<file path="src/rtl/alu_bit_slice_if.sv">
// alu_bit_slice_if: operand/control inputs and registered results of one ALU bit slice
// Signals:
//   in_valid, a, b, less, cin, a_invert, b_invert, operation[1:0]  -> into the slice
//   result, cout, set, overflow, out_valid                          <- from the slice
//   gen, prop (only with ALU_BIT_GP_EN defined)                     <- from the slice
// Modports: master drives operands and samples results, slave is the slice itself.
interface alu_bit_slice_if;
    logic       in_valid, a, b, less, cin, a_invert, b_invert;
    logic [1:0] operation;
    logic       result, cout, set, overflow, out_valid;
`ifdef ALU_BIT_GP_EN
    logic       gen, prop;
`endif
    modport master (
        output in_valid, a, b, less, cin, a_invert, b_invert, operation,
`ifdef ALU_BIT_GP_EN
        input  gen, prop,
`endif
        input  result, cout, set, overflow, out_valid
    );
    modport slave (
        input  in_valid, a, b, less, cin, a_invert, b_invert, operation,
`ifdef ALU_BIT_GP_EN
        output gen, prop,
`endif
        output result, cout, set, overflow, out_valid
    );
endinterface

</file>
<file path="src/rtl/alu_bit_slice.sv">
// alu_bit_slice: registered 1-bit ALU slice (AND/OR/ADD/LESS with per-operand inversion)
// Ports:
//   clk   rising-edge clock
//   rst_n asynchronous active-low reset, clears every registered output
//   bus   alu_bit_slice_if.slave (operands/controls in, registered results out)
// Parameter MSB_SLICE: 1 drives set (sum) and overflow (cin ^ carry), 0 ties both to 0.
// Optional macro ALU_BIT_GP_EN: adds registered gen (ax&bx) and prop (ax|bx) outputs.
// Latency is one cycle; with in_valid low the data outputs hold and out_valid drops.
module alu_bit_slice #(
    parameter bit MSB_SLICE = 1'b0
) (
    input logic            clk,
    input logic            rst_n,
    alu_bit_slice_if.slave bus
);
    logic ax, bx, s, c, result_next;
    always_comb begin
        ax          = bus.a ^ bus.a_invert;
        bx          = bus.b ^ bus.b_invert;
        s           = ax ^ bx ^ bus.cin;
        c           = (ax & bx) | (ax & bus.cin) | (bx & bus.cin);
        result_next = bus.operation == 2'b00 ? ax & bx :
                      bus.operation == 2'b01 ? ax | bx :
                      bus.operation == 2'b10 ? s : bus.less;
    end
    always_ff @(posedge clk or negedge rst_n) begin
        if (!rst_n) begin
            bus.result    <= 1'b0;
            bus.cout      <= 1'b0;
            bus.set       <= 1'b0;
            bus.overflow  <= 1'b0;
            bus.out_valid <= 1'b0;
`ifdef ALU_BIT_GP_EN
            bus.gen       <= 1'b0;
            bus.prop      <= 1'b0;
`endif
        end else begin
            bus.out_valid <= bus.in_valid;
            if (bus.in_valid) begin
                bus.result   <= result_next;
                // carry is captured for every operation so SUB/SLT chains see it
                bus.cout     <= c;
                bus.set      <= MSB_SLICE ? s : 1'b0;
                bus.overflow <= MSB_SLICE ? bus.cin ^ c : 1'b0;
`ifdef ALU_BIT_GP_EN
                bus.gen      <= ax & bx;
                bus.prop     <= ax | bx;
`endif
            end
        end
    end
endmodule

</file>
<file path="src/flat_wrapper.sv">
// flat-port wrapper written by rule: the top's interface ports become plain ports
module alu_bit_slice_flat 
#(
    parameter bit MSB_SLICE = 1'b0
)
  (clk, rst_n, bus_in_valid, bus_a, bus_b, bus_less, bus_cin, bus_a_invert, bus_b_invert, bus_operation, bus_result, bus_cout, bus_set, bus_overflow, bus_out_valid);
  alu_bit_slice_if bus_i ();
  input logic clk;
  input logic rst_n;
  input wire logic [$bits(bus_i.in_valid)-1:0] bus_in_valid;
  input wire logic [$bits(bus_i.a)-1:0] bus_a;
  input wire logic [$bits(bus_i.b)-1:0] bus_b;
  input wire logic [$bits(bus_i.less)-1:0] bus_less;
  input wire logic [$bits(bus_i.cin)-1:0] bus_cin;
  input wire logic [$bits(bus_i.a_invert)-1:0] bus_a_invert;
  input wire logic [$bits(bus_i.b_invert)-1:0] bus_b_invert;
  input wire logic [$bits(bus_i.operation)-1:0] bus_operation;
  output wire logic [$bits(bus_i.result)-1:0] bus_result;
  output wire logic [$bits(bus_i.cout)-1:0] bus_cout;
  output wire logic [$bits(bus_i.set)-1:0] bus_set;
  output wire logic [$bits(bus_i.overflow)-1:0] bus_overflow;
  output wire logic [$bits(bus_i.out_valid)-1:0] bus_out_valid;
  assign bus_i.in_valid = bus_in_valid;
  assign bus_i.a = bus_a;
  assign bus_i.b = bus_b;
  assign bus_i.less = bus_less;
  assign bus_i.cin = bus_cin;
  assign bus_i.a_invert = bus_a_invert;
  assign bus_i.b_invert = bus_b_invert;
  assign bus_i.operation = bus_operation;
  assign bus_result = bus_i.result;
  assign bus_cout = bus_i.cout;
  assign bus_set = bus_i.set;
  assign bus_overflow = bus_i.overflow;
  assign bus_out_valid = bus_i.out_valid;
  alu_bit_slice #(.MSB_SLICE(MSB_SLICE)) u_core (.clk(clk), .rst_n(rst_n), .bus(bus_i));
endmodule
</file>
<file path="config.mk">
export PLATFORM = ihp-sg13g2
export DESIGN_NAME = alu_bit_slice_flat
export DESIGN_NICKNAME = d
export VERILOG_FILES = /design/src/rtl/alu_bit_slice_if.sv /design/src/rtl/alu_bit_slice.sv /design/src/flat_wrapper.sv
export SDC_FILE = /design/constraint.sdc
export NUM_CORES = 1
export LEC_CHECK = 0
export ABC_AREA = 1
export BUFFER_PORTS_ARGS = -buffer_cell sg13g2_buf_1
export CORE_AREA = 35 35 98 101
export DETAILED_ROUTE_END_ITERATION = 8
export DIE_AREA = 0 0 133 136
export GPL_ROUTABILITY_DRIVEN = 0
export HOLD_SLACK_MARGIN = 0.08
export MAX_ROUTING_LAYER = Metal4
export PLACE_DENSITY = 0.3
export SYNTH_ARGS = -nofsm -noshare
export SYNTH_HDL_FRONTEND = slang
export SYNTH_SLANG_ARGS = --single-unit
</file>
<file path="constraint.sdc">
create_clock -name clk -period 0.8 [get_ports clk]
set_clock_uncertainty 0.15 [all_clocks]
set_input_delay 0.08 -clock clk [delete_from_list [all_inputs] [get_ports clk]]
set_output_delay 0.08 -clock clk [all_outputs]
set_load 0.01 [all_outputs]
</file>
<file path="ihp-sg13g2_excerpts/config.mk">
# Excerpt of ihp-sg13g2/config.mk
# The design's config.mk overrides what is set with ?=.
export DONT_USE_CELLS += \
sg13g2_lgcp_1 \
sg13g2_sighold \
sg13g2_slgcp_1 \
sg13g2_dfrbp_2
export MIN_ROUTING_LAYER    ?= Metal2
export MAX_ROUTING_LAYER    ?= Metal5
</file>
<file path="ihp-sg13g2_excerpts/tech.lef">
# Excerpt of ihp-sg13g2/lef/sg13g2_tech.lef
LAYER Metal2
  TYPE ROUTING ;
  DIRECTION VERTICAL ;
  PITCH 0.48 ;
  WIDTH 0.20 ;
END Metal2
LAYER Metal3
  TYPE ROUTING ;
  DIRECTION HORIZONTAL ;
  PITCH 0.42 ;
  WIDTH 0.20 ;
END Metal3
LAYER Metal4
  TYPE ROUTING ;
  DIRECTION VERTICAL ;
  PITCH 0.48 ;
  WIDTH 0.20 ;
END Metal4
LAYER Metal5
  TYPE ROUTING ;
  DIRECTION HORIZONTAL ;
  PITCH 0.42 ;
  WIDTH 0.20 ;
END Metal5
# Excerpt of ihp-sg13g2/lef/sg13g2_stdcell.lef
SITE CoreSite
  CLASS CORE ;
  SIZE 0.48 BY 3.78 ;
END CoreSite
</file>
<file path="ihp-sg13g2_excerpts/setRC.tcl">
# Excerpt of ihp-sg13g2/setRC.tcl
# kohm/um and pF/um, for estimates until the routed wires are extracted.
set_layer_rc -layer Metal2 -resistance 2.53519E-03 -capacitance 1.69121E-04
set_layer_rc -layer Metal3 -resistance 1.54329E-03 -capacitance 1.82832E-04
set_layer_rc -layer Metal4 -resistance 6.31424E-04 -capacitance 1.66454E-04
set_layer_rc -layer Metal5 -resistance 6.84051E-04 -capacitance 8.57431E-05
set_wire_rc -signal -resistance 2.07259E-03 -capacitance 1.73072E-04
set_wire_rc -clock -resistance 2.48603E-03 -capacitance 1.44812E-04
</file>
<file path="ihp-sg13g2_excerpts/cells.lib">
/* Parts of the Liberty data used for synthesis and timing (excerpt, values as in the source). It
   holds, for a selection of cell families, the type with the most total area after synthesis of the
   first run. It also covers part of the worst setup path after synthesis of the first run. Delay
   tables are given for some arcs of that path, cut to the rows and columns near its slews and
   loads. Of an arc's conditions, only those that set its delay on the path are kept. The other
   tables are samples, cut to their first index points. Other cells, attributes and tables are
   omitted. */
/* ihp-sg13g2/lib/sg13g2_stdcell_typ_1p20V_25C.lib */
library (sg13g2_stdcell_typ_1p20V_25C) {
  delay_model : table_lookup;
  capacitive_load_unit (1,pf);
  leakage_power_unit : "1pW";
  time_unit : "1ns";
  voltage_unit : "1V";
  nom_temperature : 25;
  nom_voltage : 1.2;
  operating_conditions (sg13g2_stdcell_typ_1p20V_25C) {
    process : 1;
    temperature : 25;
    voltage : 1.2;
  }
  lu_table_template (TIMING_DELAY_7x7ds1) {
    variable_1 : input_net_transition;
    variable_2 : total_output_net_capacitance;
  }
  power_lut_template (passive_POWER_7x1ds1) {
    variable_1 : input_transition_time;
  }
  cell (sg13g2_a21oi_1) {
    area : 9.072;
    pin (Y) {
      direction : "output";
      function : "!((A1*A2)+B1)";
      timing () {
        related_pin : "A1";
        timing_sense : negative_unate;
        timing_type : combinational;
        cell_fall (TIMING_DELAY_7x7ds1) {
          index_1 ("0.0186, 0.0966");
          index_2 ("0.001, 0.0234");
          values ( \
            "0.0394872, 0.134277", \
            "0.0686326, 0.176287" \
          );
        }
      }
    }
    pin (A1) {
      direction : "input";
      capacitance : 0.00301392;
      rise_capacitance : 0.00298592;
      fall_capacitance : 0.00304192;
    }
    pin (A2) {
      direction : "input";
      capacitance : 0.00304949;
      rise_capacitance : 0.00309582;
      fall_capacitance : 0.00300316;
    }
    pin (B1) {
      direction : "input";
      capacitance : 0.00287829;
      rise_capacitance : 0.0029488;
      fall_capacitance : 0.00280779;
    }
  }
  cell (sg13g2_dfrbpq_1) {
    area : 48.9888;
    cell_leakage_power : 510.516;
    pin (Q) {
      direction : "output";
      function : "IQ";
    }
    pin (CLK) {
      direction : "input";
      capacitance : 0.00276968;
      rise_capacitance : 0.00296935;
      fall_capacitance : 0.00253673;
      internal_power () {
        rise_power (passive_POWER_7x1ds1) {
          index_1 ("0.0186, 0.0966");
          values ( \
            "0.0110468, 0.0106605" \
          );
        }
      }
    }
    pin (D) {
      direction : "input";
      capacitance : 0.00141962;
      rise_capacitance : 0.00140953;
      fall_capacitance : 0.00142972;
    }
    pin (RESET_B) {
      direction : "input";
      capacitance : 0.00508666;
      rise_capacitance : 0.00509659;
      fall_capacitance : 0.00507838;
    }
    ff (IQ,IQN) {
      clear : "RESET_B'";
      clocked_on : "CLK";
      next_state : "D";
    }
  }
  cell (sg13g2_inv_1) {
    area : 5.4432;
    cell_leakage_power : 63.0032;
    pin (Y) {
      direction : "output";
      function : "!(A)";
    }
    pin (A) {
      direction : "input";
      capacitance : 0.00286745;
      rise_capacitance : 0.0029192;
      fall_capacitance : 0.00281571;
    }
  }
  cell (sg13g2_nand2_1) {
    area : 7.2576;
    cell_leakage_power : 81.2456;
    pin (Y) {
      direction : "output";
      function : "!(A*B)";
    }
    pin (A) {
      direction : "input";
      capacitance : 0.00288593;
      rise_capacitance : 0.00292764;
      fall_capacitance : 0.00284422;
    }
    pin (B) {
      direction : "input";
      capacitance : 0.00297812;
      rise_capacitance : 0.00309603;
      fall_capacitance : 0.0028602;
    }
  }
  cell (sg13g2_nand3_1) {
    area : 9.072;
    pin (Y) {
      direction : "output";
      function : "!(A*B*C)";
      timing () {
        related_pin : "A";
        timing_sense : negative_unate;
        timing_type : combinational;
        cell_fall (TIMING_DELAY_7x7ds1) {
          index_1 ("0.0186, 0.0966");
          index_2 ("0.001, 0.0234");
          values ( \
            "0.0439296, 0.180243", \
            "0.0694206, 0.217081" \
          );
        }
      }
    }
    pin (A) {
      direction : "input";
      capacitance : 0.00287977;
      rise_capacitance : 0.00291574;
      fall_capacitance : 0.0028438;
    }
    pin (B) {
      direction : "input";
      capacitance : 0.00300949;
      rise_capacitance : 0.00311491;
      fall_capacitance : 0.00290407;
    }
    pin (C) {
      direction : "input";
      capacitance : 0.00297917;
      rise_capacitance : 0.00310025;
      fall_capacitance : 0.00285809;
    }
  }
  cell (sg13g2_nor2_1) {
    area : 7.2576;
    cell_leakage_power : 82.9235;
    pin (Y) {
      direction : "output";
      function : "!(A+B)";
    }
    pin (A) {
      direction : "input";
      capacitance : 0.00304068;
      rise_capacitance : 0.00301218;
      fall_capacitance : 0.00306918;
    }
    pin (B) {
      direction : "input";
      capacitance : 0.00291906;
      rise_capacitance : 0.00299277;
      fall_capacitance : 0.00284534;
    }
  }
  cell (sg13g2_nor2_2) {
    area : 10.8864;
    pin (Y) {
      direction : "output";
      function : "!(A+B)";
      timing () {
        related_pin : "B";
        timing_sense : negative_unate;
        timing_type : combinational;
        cell_fall (TIMING_DELAY_7x7ds1) {
          index_1 ("0.0186, 0.0966");
          index_2 ("0.001, 0.0234");
          values ( \
            "0.0197571, 0.0476104", \
            "0.0386333, 0.0870498" \
          );
        }
      }
    }
    pin (A) {
      direction : "input";
      capacitance : 0.00580332;
      rise_capacitance : 0.0057576;
      fall_capacitance : 0.00584904;
    }
    pin (B) {
      direction : "input";
      capacitance : 0.00560432;
      rise_capacitance : 0.00575112;
      fall_capacitance : 0.00545751;
    }
  }
  cell (sg13g2_xnor2_1) {
    area : 14.5152;
    pin (Y) {
      direction : "output";
      function : "!(A^B)";
      timing () {
        related_pin : "A";
        timing_sense : positive_unate;
        timing_type : combinational;
        when : "B";
        cell_fall (TIMING_DELAY_7x7ds1) {
          index_1 ("0.0186, 0.0966");
          index_2 ("0.001, 0.0234");
          values ( \
            "0.071193, 0.16795", \
            "0.106734, 0.203694" \
          );
        }
      }
    }
    pin (A) {
      direction : "input";
      capacitance : 0.00562179;
      rise_capacitance : 0.00565498;
      fall_capacitance : 0.0055886;
    }
    pin (B) {
      direction : "input";
      capacitance : 0.00508831;
      rise_capacitance : 0.00510961;
      fall_capacitance : 0.00506701;
    }
  }
}
</file>
Yosys cells after proc, flatten, opt, wreduce, memory -nomap -nowiden. Index checks and enable logic that the tools add are counted.

Output and inout bits: 5. Register bits: 3.

Mux-type cells: 3. Eq/ne operators: 2. Reductions and logical operators: 1. Bitwise gates (word level): 10.

Operators by type and width (count): XOR 1 bit (4); AND 1 bit (3); two-way mux 1 bit (3); bitwise OR 1 bit (3); equality test 2 x 1 -> 1 bit (second input constant) (1); equality test 2 bit (second input constant) (1); zero test 2 bit (1).

Longest topological paths before layout. Gate-level depths: netlist of the first run.

Depth in word-level cells: 6. Mapped depth: 7.

Worst setup path before layout of the first run. OpenSTA, ideal clock, no wires.

Path type: input-to-reg. Start point: in bus_b. End point: reg, netlist name u_core.bus.result. Stages on the path: 7. Required time: 0.528 ns. Arrival: 0.495 ns. Buffers on the path: 0. Path slack: 0.033 ns. Path through: xnor2_1 nor2_1 nor2_2 nand2_1 nand3_1 nand2_1 a21oi_1.

Longest elaborated chain between the ends: 6. Elaborated cells on any way between the ends: 8.

RTL lines: from (decl) (RTL line flat_wrapper.sv:12) `input wire logic [$bits(bus_i.b)-1:0] bus_b;`; XOR 1 bit * (RTL line alu_bit_slice.sv:19) `bx = bus.b ^ bus.b_invert;`; XOR 1 bit (2 in a row) (RTL line alu_bit_slice.sv:20) `s = ax ^ bx ^ bus.cin;`; two-way mux 1 bit (RTL line alu_bit_slice.sv:24) `bus.operation == 2'b10 ? s : bus.less;`; two-way mux 1 bit (RTL line alu_bit_slice.sv:23) `bus.operation == 2'b01 ? ax | bx :`; two-way mux 1 bit * (RTL line alu_bit_slice.sv:22) `result_next = bus.operation == 2'b00 ? ax & bx :`.

Mark *: on every way between the ends. The rest lies on a longest branch, timed or not. A chain may end at the register's enable or synchronous reset.

Final worst setup path of the first run.
Start point: in bus_b_invert. End point: reg, netlist name u_core.bus.result.

Longest elaborated chain between the ends: 6. Elaborated cells on any way between the ends: 8.

RTL lines: from (decl) (RTL line flat_wrapper.sv:16) `input wire logic [$bits(bus_i.b_invert)-1:0] bus_b_invert;`; XOR 1 bit * (RTL line alu_bit_slice.sv:19); XOR 1 bit (2 in a row) (RTL line alu_bit_slice.sv:20); two-way mux 1 bit (RTL line alu_bit_slice.sv:24); two-way mux 1 bit (RTL line alu_bit_slice.sv:23); two-way mux 1 bit * (RTL line alu_bit_slice.sv:22).

Marks and branches as above.

The excerpt's cells in the synthesized netlist of the first run.
Instances and area: dfrbpq_1 (count 3, area 147.0 sq um); nand2_1 (count 8, area 58.1 sq um); nor2_1 (count 5, area 36.3 sq um); inv_1 (count 6, area 32.7 sq um); nand3_1 (count 3, area 27.2 sq um); a21oi_1 (count 2, area 18.1 sq um); xnor2_1 (count 1, area 14.5 sq um); nor2_2 (count 1, area 10.9 sq um); other types (6) (count 7, area 63.5 sq um); all cells (count 36, area 408.2 sq um).

Cell delays on the worst setup path before layout of the first run. OpenSTA, ideal clock, no wires.

Path type: input-to-reg. Arrival at the input port: 0.0800 ns.

Arcs: xnor2_1 (timing arc A->Y, edge in and out fall->fall, input transition 0.0000 ns, load 0.0114 pF, arc delay 0.1074 ns, arrival at the output 0.1874 ns); nor2_1 (timing arc B->Y, edge in and out fall->rise, input transition 0.0857 ns, load 0.0058 pF, arc delay 0.0855 ns, arrival at the output 0.2729 ns); nor2_2 (timing arc B->Y, edge in and out rise->fall, input transition 0.0772 ns, load 0.0060 pF, arc delay 0.0436 ns, arrival at the output 0.3165 ns); nand2_1 (timing arc A->Y, edge in and out fall->rise, input transition 0.0403 ns, load 0.0029 pF, arc delay 0.0346 ns, arrival at the output 0.3511 ns); nand3_1 (timing arc A->Y, edge in and out rise->fall, input transition 0.0343 ns, load 0.0028 pF, arc delay 0.0605 ns, arrival at the output 0.4115 ns); nand2_1 (timing arc A->Y, edge in and out fall->rise, input transition 0.0514 ns, load 0.0030 pF, arc delay 0.0380 ns, arrival at the output 0.4496 ns); a21oi_1 (timing arc A1->Y, edge in and out rise->fall, input transition 0.0292 ns, load 0.0014 pF, arc delay 0.0453 ns, arrival at the output 0.4948 ns).

Arrival: 0.4948 ns. Required time: 0.5277 ns. Path slack: 0.0329 ns.

==> results.sh, run 1 <==
export IMPL_finalNetCount=71
export IMPL_n_tap_cell=0
export IMPL_violations="negative hold slack"
export IMPL_ys_seq_elements=3
export IMPL_die_h_um=136
export IMPL_cts_buffer_depth=2
export IMPL_grt_pass1_wl_um=1830
export IMPL_required_ns=0.66
export IMPL_cts_sinks=3
export IMPL_syn_inst=36
export IMPL_drive_above_1_share=0.119
export IMPL_cellLeakagePower_uw=0.196
export IMPL_synthTopCellsByArea="dfrbpq_1, nand2_1, nor2_1"
export IMPL_core_area_um2=3800
export IMPL_ff2ff_setup_slack_ns=0.26
export IMPL_endpoint_kind="flip-flop"
export IMPL_maxSlewViolCount=0
export IMPL_period_share=0.965
export IMPL_hp_class="in2reg"
export IMPL_seqPwrFrac=0.498
export IMPL_yosysSeqAreaShare=0.360
export IMPL_grt_pass1_vias=282
export IMPL_hold_buffers=1
export IMPL_drv_fanout=0
export IMPL_ir_worst_vdd_v=0.000882
export IMPL_power_uw=446
export IMPL_initial_core_util=0.107
export IMPL_p_int_uw=348
export IMPL_cts_tree="done"
export IMPL_final_common_cell="buf_1"
export IMPL_drt_initial_drc_count=0
export IMPL_first_pass_iters=1
export IMPL_whs_ns=-0.0786
export IMPL_antenna_found_initial=0
export IMPL_r2r_cells=2
export IMPL_cts_max_level=1
export IMPL_dr_total_vias=254
export IMPL_routedLengthmetal2_um=547
export IMPL_ios=16
export IMPL_wl_per_cell_um=21.8
export IMPL_critPathCapture="u_core.bus.result"
export IMPL_synthToLayoutAreaGrowth_pct=58.2
export IMPL_fin_ws_ns=0.0284
export IMPL_swShare=0.219
export IMPL_rows=16
export IMPL_p_sw_uw=97.9
export IMPL_p_per_area_nw_per_um2=691
export IMPL_clock_latency_ns=0.13
export IMPL_worst_pin_slew_ns=0.161
export IMPL_crit_fanout=4
export IMPL_hold_viol_final=1
export IMPL_fmax_ghz=1.30
export IMPL_drc=0
export IMPL_synth_avg_cell_area_um2=11.3
export IMPL_n_antenna_cell=0
export IMPL_dr_wl_metal4_um=0
export IMPL_die_area_um2=18100
export IMPL_cts_root_buf="buf_2"
export IMPL_viasPerCell=4.31
export IMPL_metal3WireLength_um=737
export IMPL_critPathArrivalTime_ns=0.63
export IMPL_combPwrFrac=0.229
export IMPL_fillers=297
export IMPL_postRouteAntennaNets=0
export IMPL_die_w_um=133
export IMPL_dpl_worst_slack_ns=-0.128
export IMPL_power_frac_clock=0.273
export IMPL_dp_hpwl_um=1140
export IMPL_numCtsBuffers=3
export IMPL_synth_area_um2=408
export IMPL_routed_top_layer="Metal3"
export IMPL_port_buffers=13
export IMPL_synth_top_cell_area_share=0.360
export IMPL_min_period_ns=0.772
export IMPL_cts_clk_slew_worst_paths_ns=0.03
export IMPL_crit_type="in2reg"
export IMPL_maxSlewHeadroom=0.936
export IMPL_cp_startpoint="bus_b_invert"
export IMPL_synth_warnings=1
export IMPL_cap_violations=0
export IMPL_netlist_top_cell_by_area="dfrbpq_1"
export IMPL_status="finished with violations"
export IMPL_reg2reg_from="u_core.bus.cout"
export IMPL_yosysUniqueCellTypes=14
export IMPL_drt_wl_total_um=1280
export IMPL_setup_violations=0
export IMPL_grt_max_degree=5
export IMPL_r2r_end="u_core.bus.cout"
export IMPL_start_kind="input port"
export IMPL_layout_common_cells="buf_1, inv_1, nand2_1, nor2_1"
export IMPL_grt_total_usage=0.0144
export IMPL_globalRouteOverflowTotal=0
export IMPL_rsz0062_at_grt="true"
Yosys cell counts (all sizes together):
library cell  instances
nand2                 8
inv                   6
nor2                  6
dfrbpq                3
nand3                 3
a21oi                 2
buf                   2
nor2b                 1
nor3                  1
o21ai                 1
tielo                 1
xnor2                 1
xor2                  1
timing repair:
action / in CTS / in global routing
resized for setup: 0 / 6
setup endpoints to repair: 0 / 1
setup buffers: 0 / 1
endpoints found under the hold margin: 6 / 3
final cells by class:
cell class,instances,area [µm²],share of cell area
Timing Repair Buffer,20,209,0.323
Tie cell,2,14.5,0.0225
Multi-Input combinational cell,24,210,0.326
Clock buffer,3,27.2,0.0421
Sequential cell,3,147,0.228
Clock inverter,1,5.44,0.00843
Inverter,6,32.7,0.0506
how the worst min path moves through the flow:
stage	start	end	cells after the start
after detailed placement	bus_in_valid	u_core.bus.out_valid	1
after floorplan	bus_in_valid	u_core.bus.out_valid	0
after CTS	bus_in_valid	u_core.bus.out_valid	1
after global placement	bus_in_valid	u_core.bus.out_valid	1
final	bus_in_valid	u_core.bus.out_valid	1
after global routing	bus_in_valid	u_core.bus.out_valid	1
critical path, stage by stage:
cell and delay (ns):
buf_16 0.06, xnor2_1 0.15, nor2_1 0.08, nor2_2 0.07, nand2_2 0.05, nand3_1 0.04
nand2_1 0.05, a21oi_1 0.06
layer usage:
metal	GRT usage	up-vias
Metal4	0	0
Metal5	-	-
Metal2	0.0183	100
Metal1	-	154
Metal3	0.0225	0
sequential cells by signal (all words and copies together), names as in the netlist:
register / cells
u_core.bus.cout: 1
u_core.bus.out_valid: 1
u_core.bus.result: 1
metrics by stage:
stage	instances	instance area (µm²)	util	TNS, ns	hold slack, ns
floorplan	37	415	-	0	-0.0378
global placement	53	532	0.140	-0.202	0.0666
detailed placement	53	532	0.140	-0.189	0.0633
CTS	58	581	0.153	0	-0.0788
global route	59	646	0.170	-0.0536	-0.0805
finish	59	646	0.170	0	-0.0786
power groups by stage:
stage               combinational (µW)  sequential, µW  clock [µW]
floorplan                         41.8             228           0
global placement                  85.8             224           0
detailed placement                86.2             224           0
CTS                               89.6             222         125
global route                       117             224         136
finish                             102             222         122
cell families (layout without fill, tap and decap cells):
| group | after synthesis | in the layout | share of synthesized area |
|---|---|---|---|
| and+or+nand+nor | 19 | 19 | 0.369 |
| buffers and inverters | 8 | 30 | 0.116 |
| AOI/OAI and AO/OA | 3 | 3 | 0.0667 |
| DFF | 3 | 3 | 0.360 |
| xor gates and xnor gates | 2 | 2 | 0.0711 |
| other | 1 | 2 | 0.0178 |
Note: power is estimated with default switching activity, not from simulation.
==> inputs of run 2 (changes only) <==
==> constraint.sdc (replaced) <==
create_clock -name clk -period 0.8 [get_ports clk]
set_clock_uncertainty 0.15 [all_clocks]
set_input_delay 0.04 -clock clk [delete_from_list [all_inputs] [get_ports clk]]
set_output_delay 0.04 -clock clk [all_outputs]
set_load 0.01 [all_outputs]
==> results.sh, run 2 (same netlist as run 1, synthesis figures left out) <==
export IMPL_viasPerCell=4.16
export IMPL_die_w_um=133
export IMPL_path_cells="buf_8 > xnor2_1 > nor2_1 > nor2_2 > nand2_2 > nand3_1 > nand2_1 > a21oi_1"
export IMPL_ir_worst_vdd_v=0.000623
export IMPL_grt_pass1_wl_um=1800
export IMPL_cts_max_level=1
export IMPL_top_regs="u_core.bus.cout x1, u_core.bus.out_valid x1, u_core.bus.result x1"
export IMPL_final_common_cell="buf_1"
export IMPL_seqPwrFrac=0.502
export IMPL_drive_above_1_share=0.121
export IMPL_power_frac_clock=0.282
export IMPL_maxSlewViolCount=0
export IMPL_routed_top_layer="Metal3"
export IMPL_first_pass_iters=2
export IMPL_period_share=0.912
export IMPL_layout_common_cells="buf_1, inv_1, nand2_1, nor2_1"
export IMPL_grt_pass1_vias=291
export IMPL_stdcell_area_um2=617
export IMPL_dr_total_vias=241
export IMPL_rsz0062_at_grt="false"
export IMPL_combPwrFrac=0.216
export IMPL_setup_violations=0
export IMPL_start_kind="input port"
export IMPL_required_ns=0.66
export IMPL_crit_fanout=4
export IMPL_crit_type="in2reg"
export IMPL_drv_fanout=0
export IMPL_drt_initial_drc_count=1
export IMPL_clock_latency_ns=0.13
export IMPL_cap_violations=0
export IMPL_n_antenna_cell=0
export IMPL_endpoint_kind="flip-flop"
export IMPL_cts_root_buf="buf_2"
export IMPL_dpl_worst_slack_ns=-0.0727
export IMPL_swShare=0.225
export IMPL_worst_pin_slew_ns=0.147
export IMPL_rows=16
export IMPL_min_period_ns=0.730
export IMPL_dp_hpwl_um=1140
export IMPL_synthToLayoutAreaGrowth_pct=51.1
export IMPL_metal3WireLength_um=705
export IMPL_finalNetCount=70
export IMPL_cellLeakagePower_uw=0.198
export IMPL_slowest_stage="xnor2_1"
export IMPL_cts_buffer_depth=2
export IMPL_routedLengthmetal2_um=572
export IMPL_fin_ws_ns=0.0704
export IMPL_p_int_uw=343
export IMPL_p_sw_uw=99.8
export IMPL_dr_wl_metal4_um=0
export IMPL_hold_buffers=1
export IMPL_power_uw=443
export IMPL_grt_total_usage=0.0141
export IMPL_status="finished with violations"
export IMPL_antenna_found_initial=0
export IMPL_grt_max_degree=5
export IMPL_port_buffers=13
export IMPL_slowest_delay_ns=0.13
export IMPL_numCtsBuffers=3
export IMPL_n_tap_cell=0
export IMPL_maxSlewHeadroom=0.941
export IMPL_postRouteAntennaNets=0
export IMPL_wl_per_cell_um=22.0
export IMPL_ios=16
export IMPL_placed_cell_area_um2=524
export IMPL_die_area_um2=18100
export IMPL_globalRouteOverflowTotal=0
export IMPL_fmax_ghz=1.37
export IMPL_whs_ns=-0.128
export IMPL_drt_wl_total_um=1280
export IMPL_violations="negative hold slack"
export IMPL_cts_tree="done"
export IMPL_hold_viol_final=3
export IMPL_cts_clk_slew_worst_paths_ns=0.03
export IMPL_hp_class="in2reg"
export IMPL_initial_core_util=0.107
export IMPL_core_area_um2=3800
export IMPL_p_per_area_nw_per_um2=718
export IMPL_critPathArrivalTime_ns=0.59
export IMPL_die_h_um=136
export IMPL_cts_sinks=3
export IMPL_drc=0
[run 2: worst max-delay path: cells and delay by family]
family,cells,cell delay (ns)
compound gates,1,0.07
buf+inv,1,0.06
simple gates,5,0.29
xor+xnor,1,0.13
[run 2: final cells by class]
| class | instances | area [µm²] |
|---|---|---|
| clock buffer | 3 | 27.2 |
| tie | 2 | 14.5 |
| inverter | 6 | 32.7 |
| sequential | 3 | 147 |
| clock inverter | 1 | 5.44 |
| timing repair buffer | 19 | 180 |
| multi-input combinational | 24 | 210 |
| fill | 301 | 3190 |
[run 2: power groups by stage]
stage               combinational [µW]  sequential, µW  clock (µW)
floorplan                         41.8             228           0
global placement                  84.2             224           0
detailed placement                83.7             224           0
CTS                               87.0             223         127
global route                       110             224         138
finish                            95.8             222         125
[run 2: repair_timing]
item	in CTS	in global routing
endpoints found under the setup margin	0	1
setup buffers	0	1
resized for setup	0	5
endpoints found under the hold margin	6	3
[run 2: stage by stage]
step | util | setup TNS (ns) | instances
final | 0.162 | 0 | 58
after floorplan | - | 0 | 37
after CTS | 0.151 | 0 | 57
after global routing | 0.162 | 0 | 58
after global placement | 0.138 | -0.0894 | 52
after detailed placement | 0.138 | -0.0812 | 52
[run 2: worst paths after layout]
check,startpoint,endpoint,slack (ns),cells past startpoint
min in group asynchronous,rst_n,u_core.bus.cout,0.33,2
max in group asynchronous,rst_n,u_core.bus.result,0.15,2
worst max register to register,u_core.bus.result,u_core.bus.result,0.25,2
worst min register to register,u_core.bus.cout,u_core.bus.cout,0.14,2
worst max-delay path,bus_b_invert,u_core.bus.result,0.07,8
worst min-delay path,bus_in_valid,u_core.bus.out_valid,-0.13,1
[run 2: per-layer routing]
layer / track usage / up-vias
Metal1: - / 151
Metal2: 0.0195 / 90
Metal3: 0.0207 / 0
Metal4: 0 / 0
Metal5: - / -
==> inputs of run 3 (changes only) <==
- clock period: 0.8 -> 0.89 ns (I/O delays scaled with it)
==> results.sh, run 3 (same netlist as run 1, synthesis figures left out) <==
export IMPL_globalRouteOverflowTotal=0
export IMPL_required_ns=0.76
export IMPL_cts_sinks=3
export IMPL_ff2ff_setup_slack_ns=0.35
export IMPL_ios=16
export IMPL_drt_initial_drc_count=0
export IMPL_rsz0062_at_grt="false"
export IMPL_viasPerCell=4.30
export IMPL_initial_core_util=0.107
export IMPL_cts_max_level=1
export IMPL_setup_violations=0
export IMPL_critPathArrivalTime_ns=0.71
export IMPL_finalNetCount=72
export IMPL_dr_wl_metal4_um=0
export IMPL_fmax_ghz=1.19
export IMPL_rows=16
export IMPL_cp_startpoint="bus_operation[1]"
export IMPL_numCtsBuffers=3
export IMPL_cts_root_buf="buf_2"
export IMPL_grt_total_usage=0.0145
export IMPL_multiInputGateArea_um2=214
export IMPL_r2r_end="u_core.bus.cout"
export IMPL_hold_viol_final=0
export IMPL_core_area_um2=3800
export IMPL_grt_max_degree=5
export IMPL_reg2reg_from="u_core.bus.cout"
export IMPL_clock_latency_ns=0.14
export IMPL_cts_clk_slew_worst_paths_ns=0.03
export IMPL_port_buffers=13
export IMPL_grt_pass1_vias=293
export IMPL_worst_pin_slew_ns=0.161
export IMPL_min_period_ns=0.839
export IMPL_fin_ws_ns=0.0509
export IMPL_start_kind="input port"
export IMPL_first_pass_iters=1
export IMPL_die_h_um=136
export IMPL_crit_type="in2reg"
export IMPL_r2r_cells=2
export IMPL_grt_pass1_wl_um=1860
export IMPL_n_antenna_cell=0
export IMPL_ir_worst_vdd_v=0.000685
export IMPL_dr_total_vias=258
export IMPL_p_per_area_nw_per_um2=633
export IMPL_die_area_um2=18100
export IMPL_hp_class="in2reg"
export IMPL_drc=0
export IMPL_drt_wl_total_um=1300
export IMPL_endpoint_kind="flip-flop"
export IMPL_fin_util=0.166
export IMPL_period_share=0.943
export IMPL_critPathCapture="u_core.bus.result"
export IMPL_layout_common_cells="buf_1, nand2_1, inv_1, nor2_1, dlygate4sd3_1"
export IMPL_metal3WireLength_um=705
export IMPL_final_common_cell="buf_1"
export IMPL_drv_fanout=0
export IMPL_tns_ns=0
export IMPL_cts_tree="done"
export IMPL_cts_buffer_depth=2
export IMPL_postCtsSetupRepairBufs=0
export IMPL_dpl_worst_slack_ns=-0.00452
export IMPL_n_tap_cell=0
export IMPL_ff_latch_area_um2=147
export IMPL_synthToLayoutAreaGrowth_pct=54.2
export IMPL_crit_fanout=2
export IMPL_power_uw=399
export IMPL_placed_cell_area_um2=524
export IMPL_antenna_found_initial=0
export IMPL_status="finished, final reports clean"
export IMPL_wl_per_cell_um=21.6
export IMPL_maxSlewHeadroom=0.936
export IMPL_cap_violations=0
export IMPL_hold_start="bus_operation[0]"
export IMPL_top_regs="u_core.bus.cout x1, u_core.bus.out_valid x1, u_core.bus.result x1"
export IMPL_postRouteAntennaNets=0
export IMPL_drive_above_1_share=0.0833
export IMPL_cellLeakagePower_uw=0.196
export IMPL_die_w_um=133
export IMPL_stdcell_area_um2=630
export IMPL_maxSlewViolCount=0
export IMPL_routedLengthmetal2_um=593
export IMPL_hold_path_depth=5
export IMPL_fillers=304
[run 3: cell types whose count changed in the layout (fill, tap and decap cells not counted)]
cell,before,now
buf_1,16,17
buf_8,2,0
dlygate4sd3_1,1,4
nand2_1,7,8
nand2_2,1,0
nor3_1,1,0
nor3_2,0,1
[run 3: worst min path at each step]
stage / end
after floorplan: u_core.bus.out_valid
after global placement: u_core.bus.out_valid
after detailed placement: u_core.bus.out_valid
after CTS: u_core.bus.result
after global routing: u_core.bus.result
final: u_core.bus.result
[run 3: final cells by class]
cell class                 count  share of cell area
tie                            2              0.0231
clock inverter                 1             0.00865
timing repair buffer          21               0.300
multi-input combinational     24               0.340
inverter                       6              0.0519
sequential                     3               0.233
clock buffer                   3              0.0432
[run 3: metrics by stage]
| step | std cells | hold WS, ns |
|---|---|---|
| after detailed placement | 52 | 0.0238 |
| after global routing | 60 | 0.120 |
| after global placement | 52 | 0.0326 |
| after floorplan | 37 | -0.0733 |
| after CTS | 60 | 0.0953 |
| final | 60 | 0.0911 |
[run 3: what timing repair did]
action,4_1_cts,5_1_grt
hold buffers,4,0
resized for setup,0,1
setup endpoints to repair,0,1
endpoints found under the hold margin,6,0
[run 3: per-layer routing]
metal,track usage,part of all wire,vias to the layer above
Metal3,0.0211,0.54,0
Metal4,0,0,0
Metal1,-,-,154
Metal5,-,0,-
Metal2,0.0205,0.46,104
[run 3: critical path: stages]
cell and delay [ns]:
dlygate4sd3_1 0.34, buf_1 0.09, nor2b_1 0.11, nand2_1 0.06
a21oi_1 0.06
[run 3: where the power goes]
part | switching (µW) | internal [µW]
combinational | 43.8 | 41.7
clock | 44.0 | 69.0
sequential | 3.65 | 196
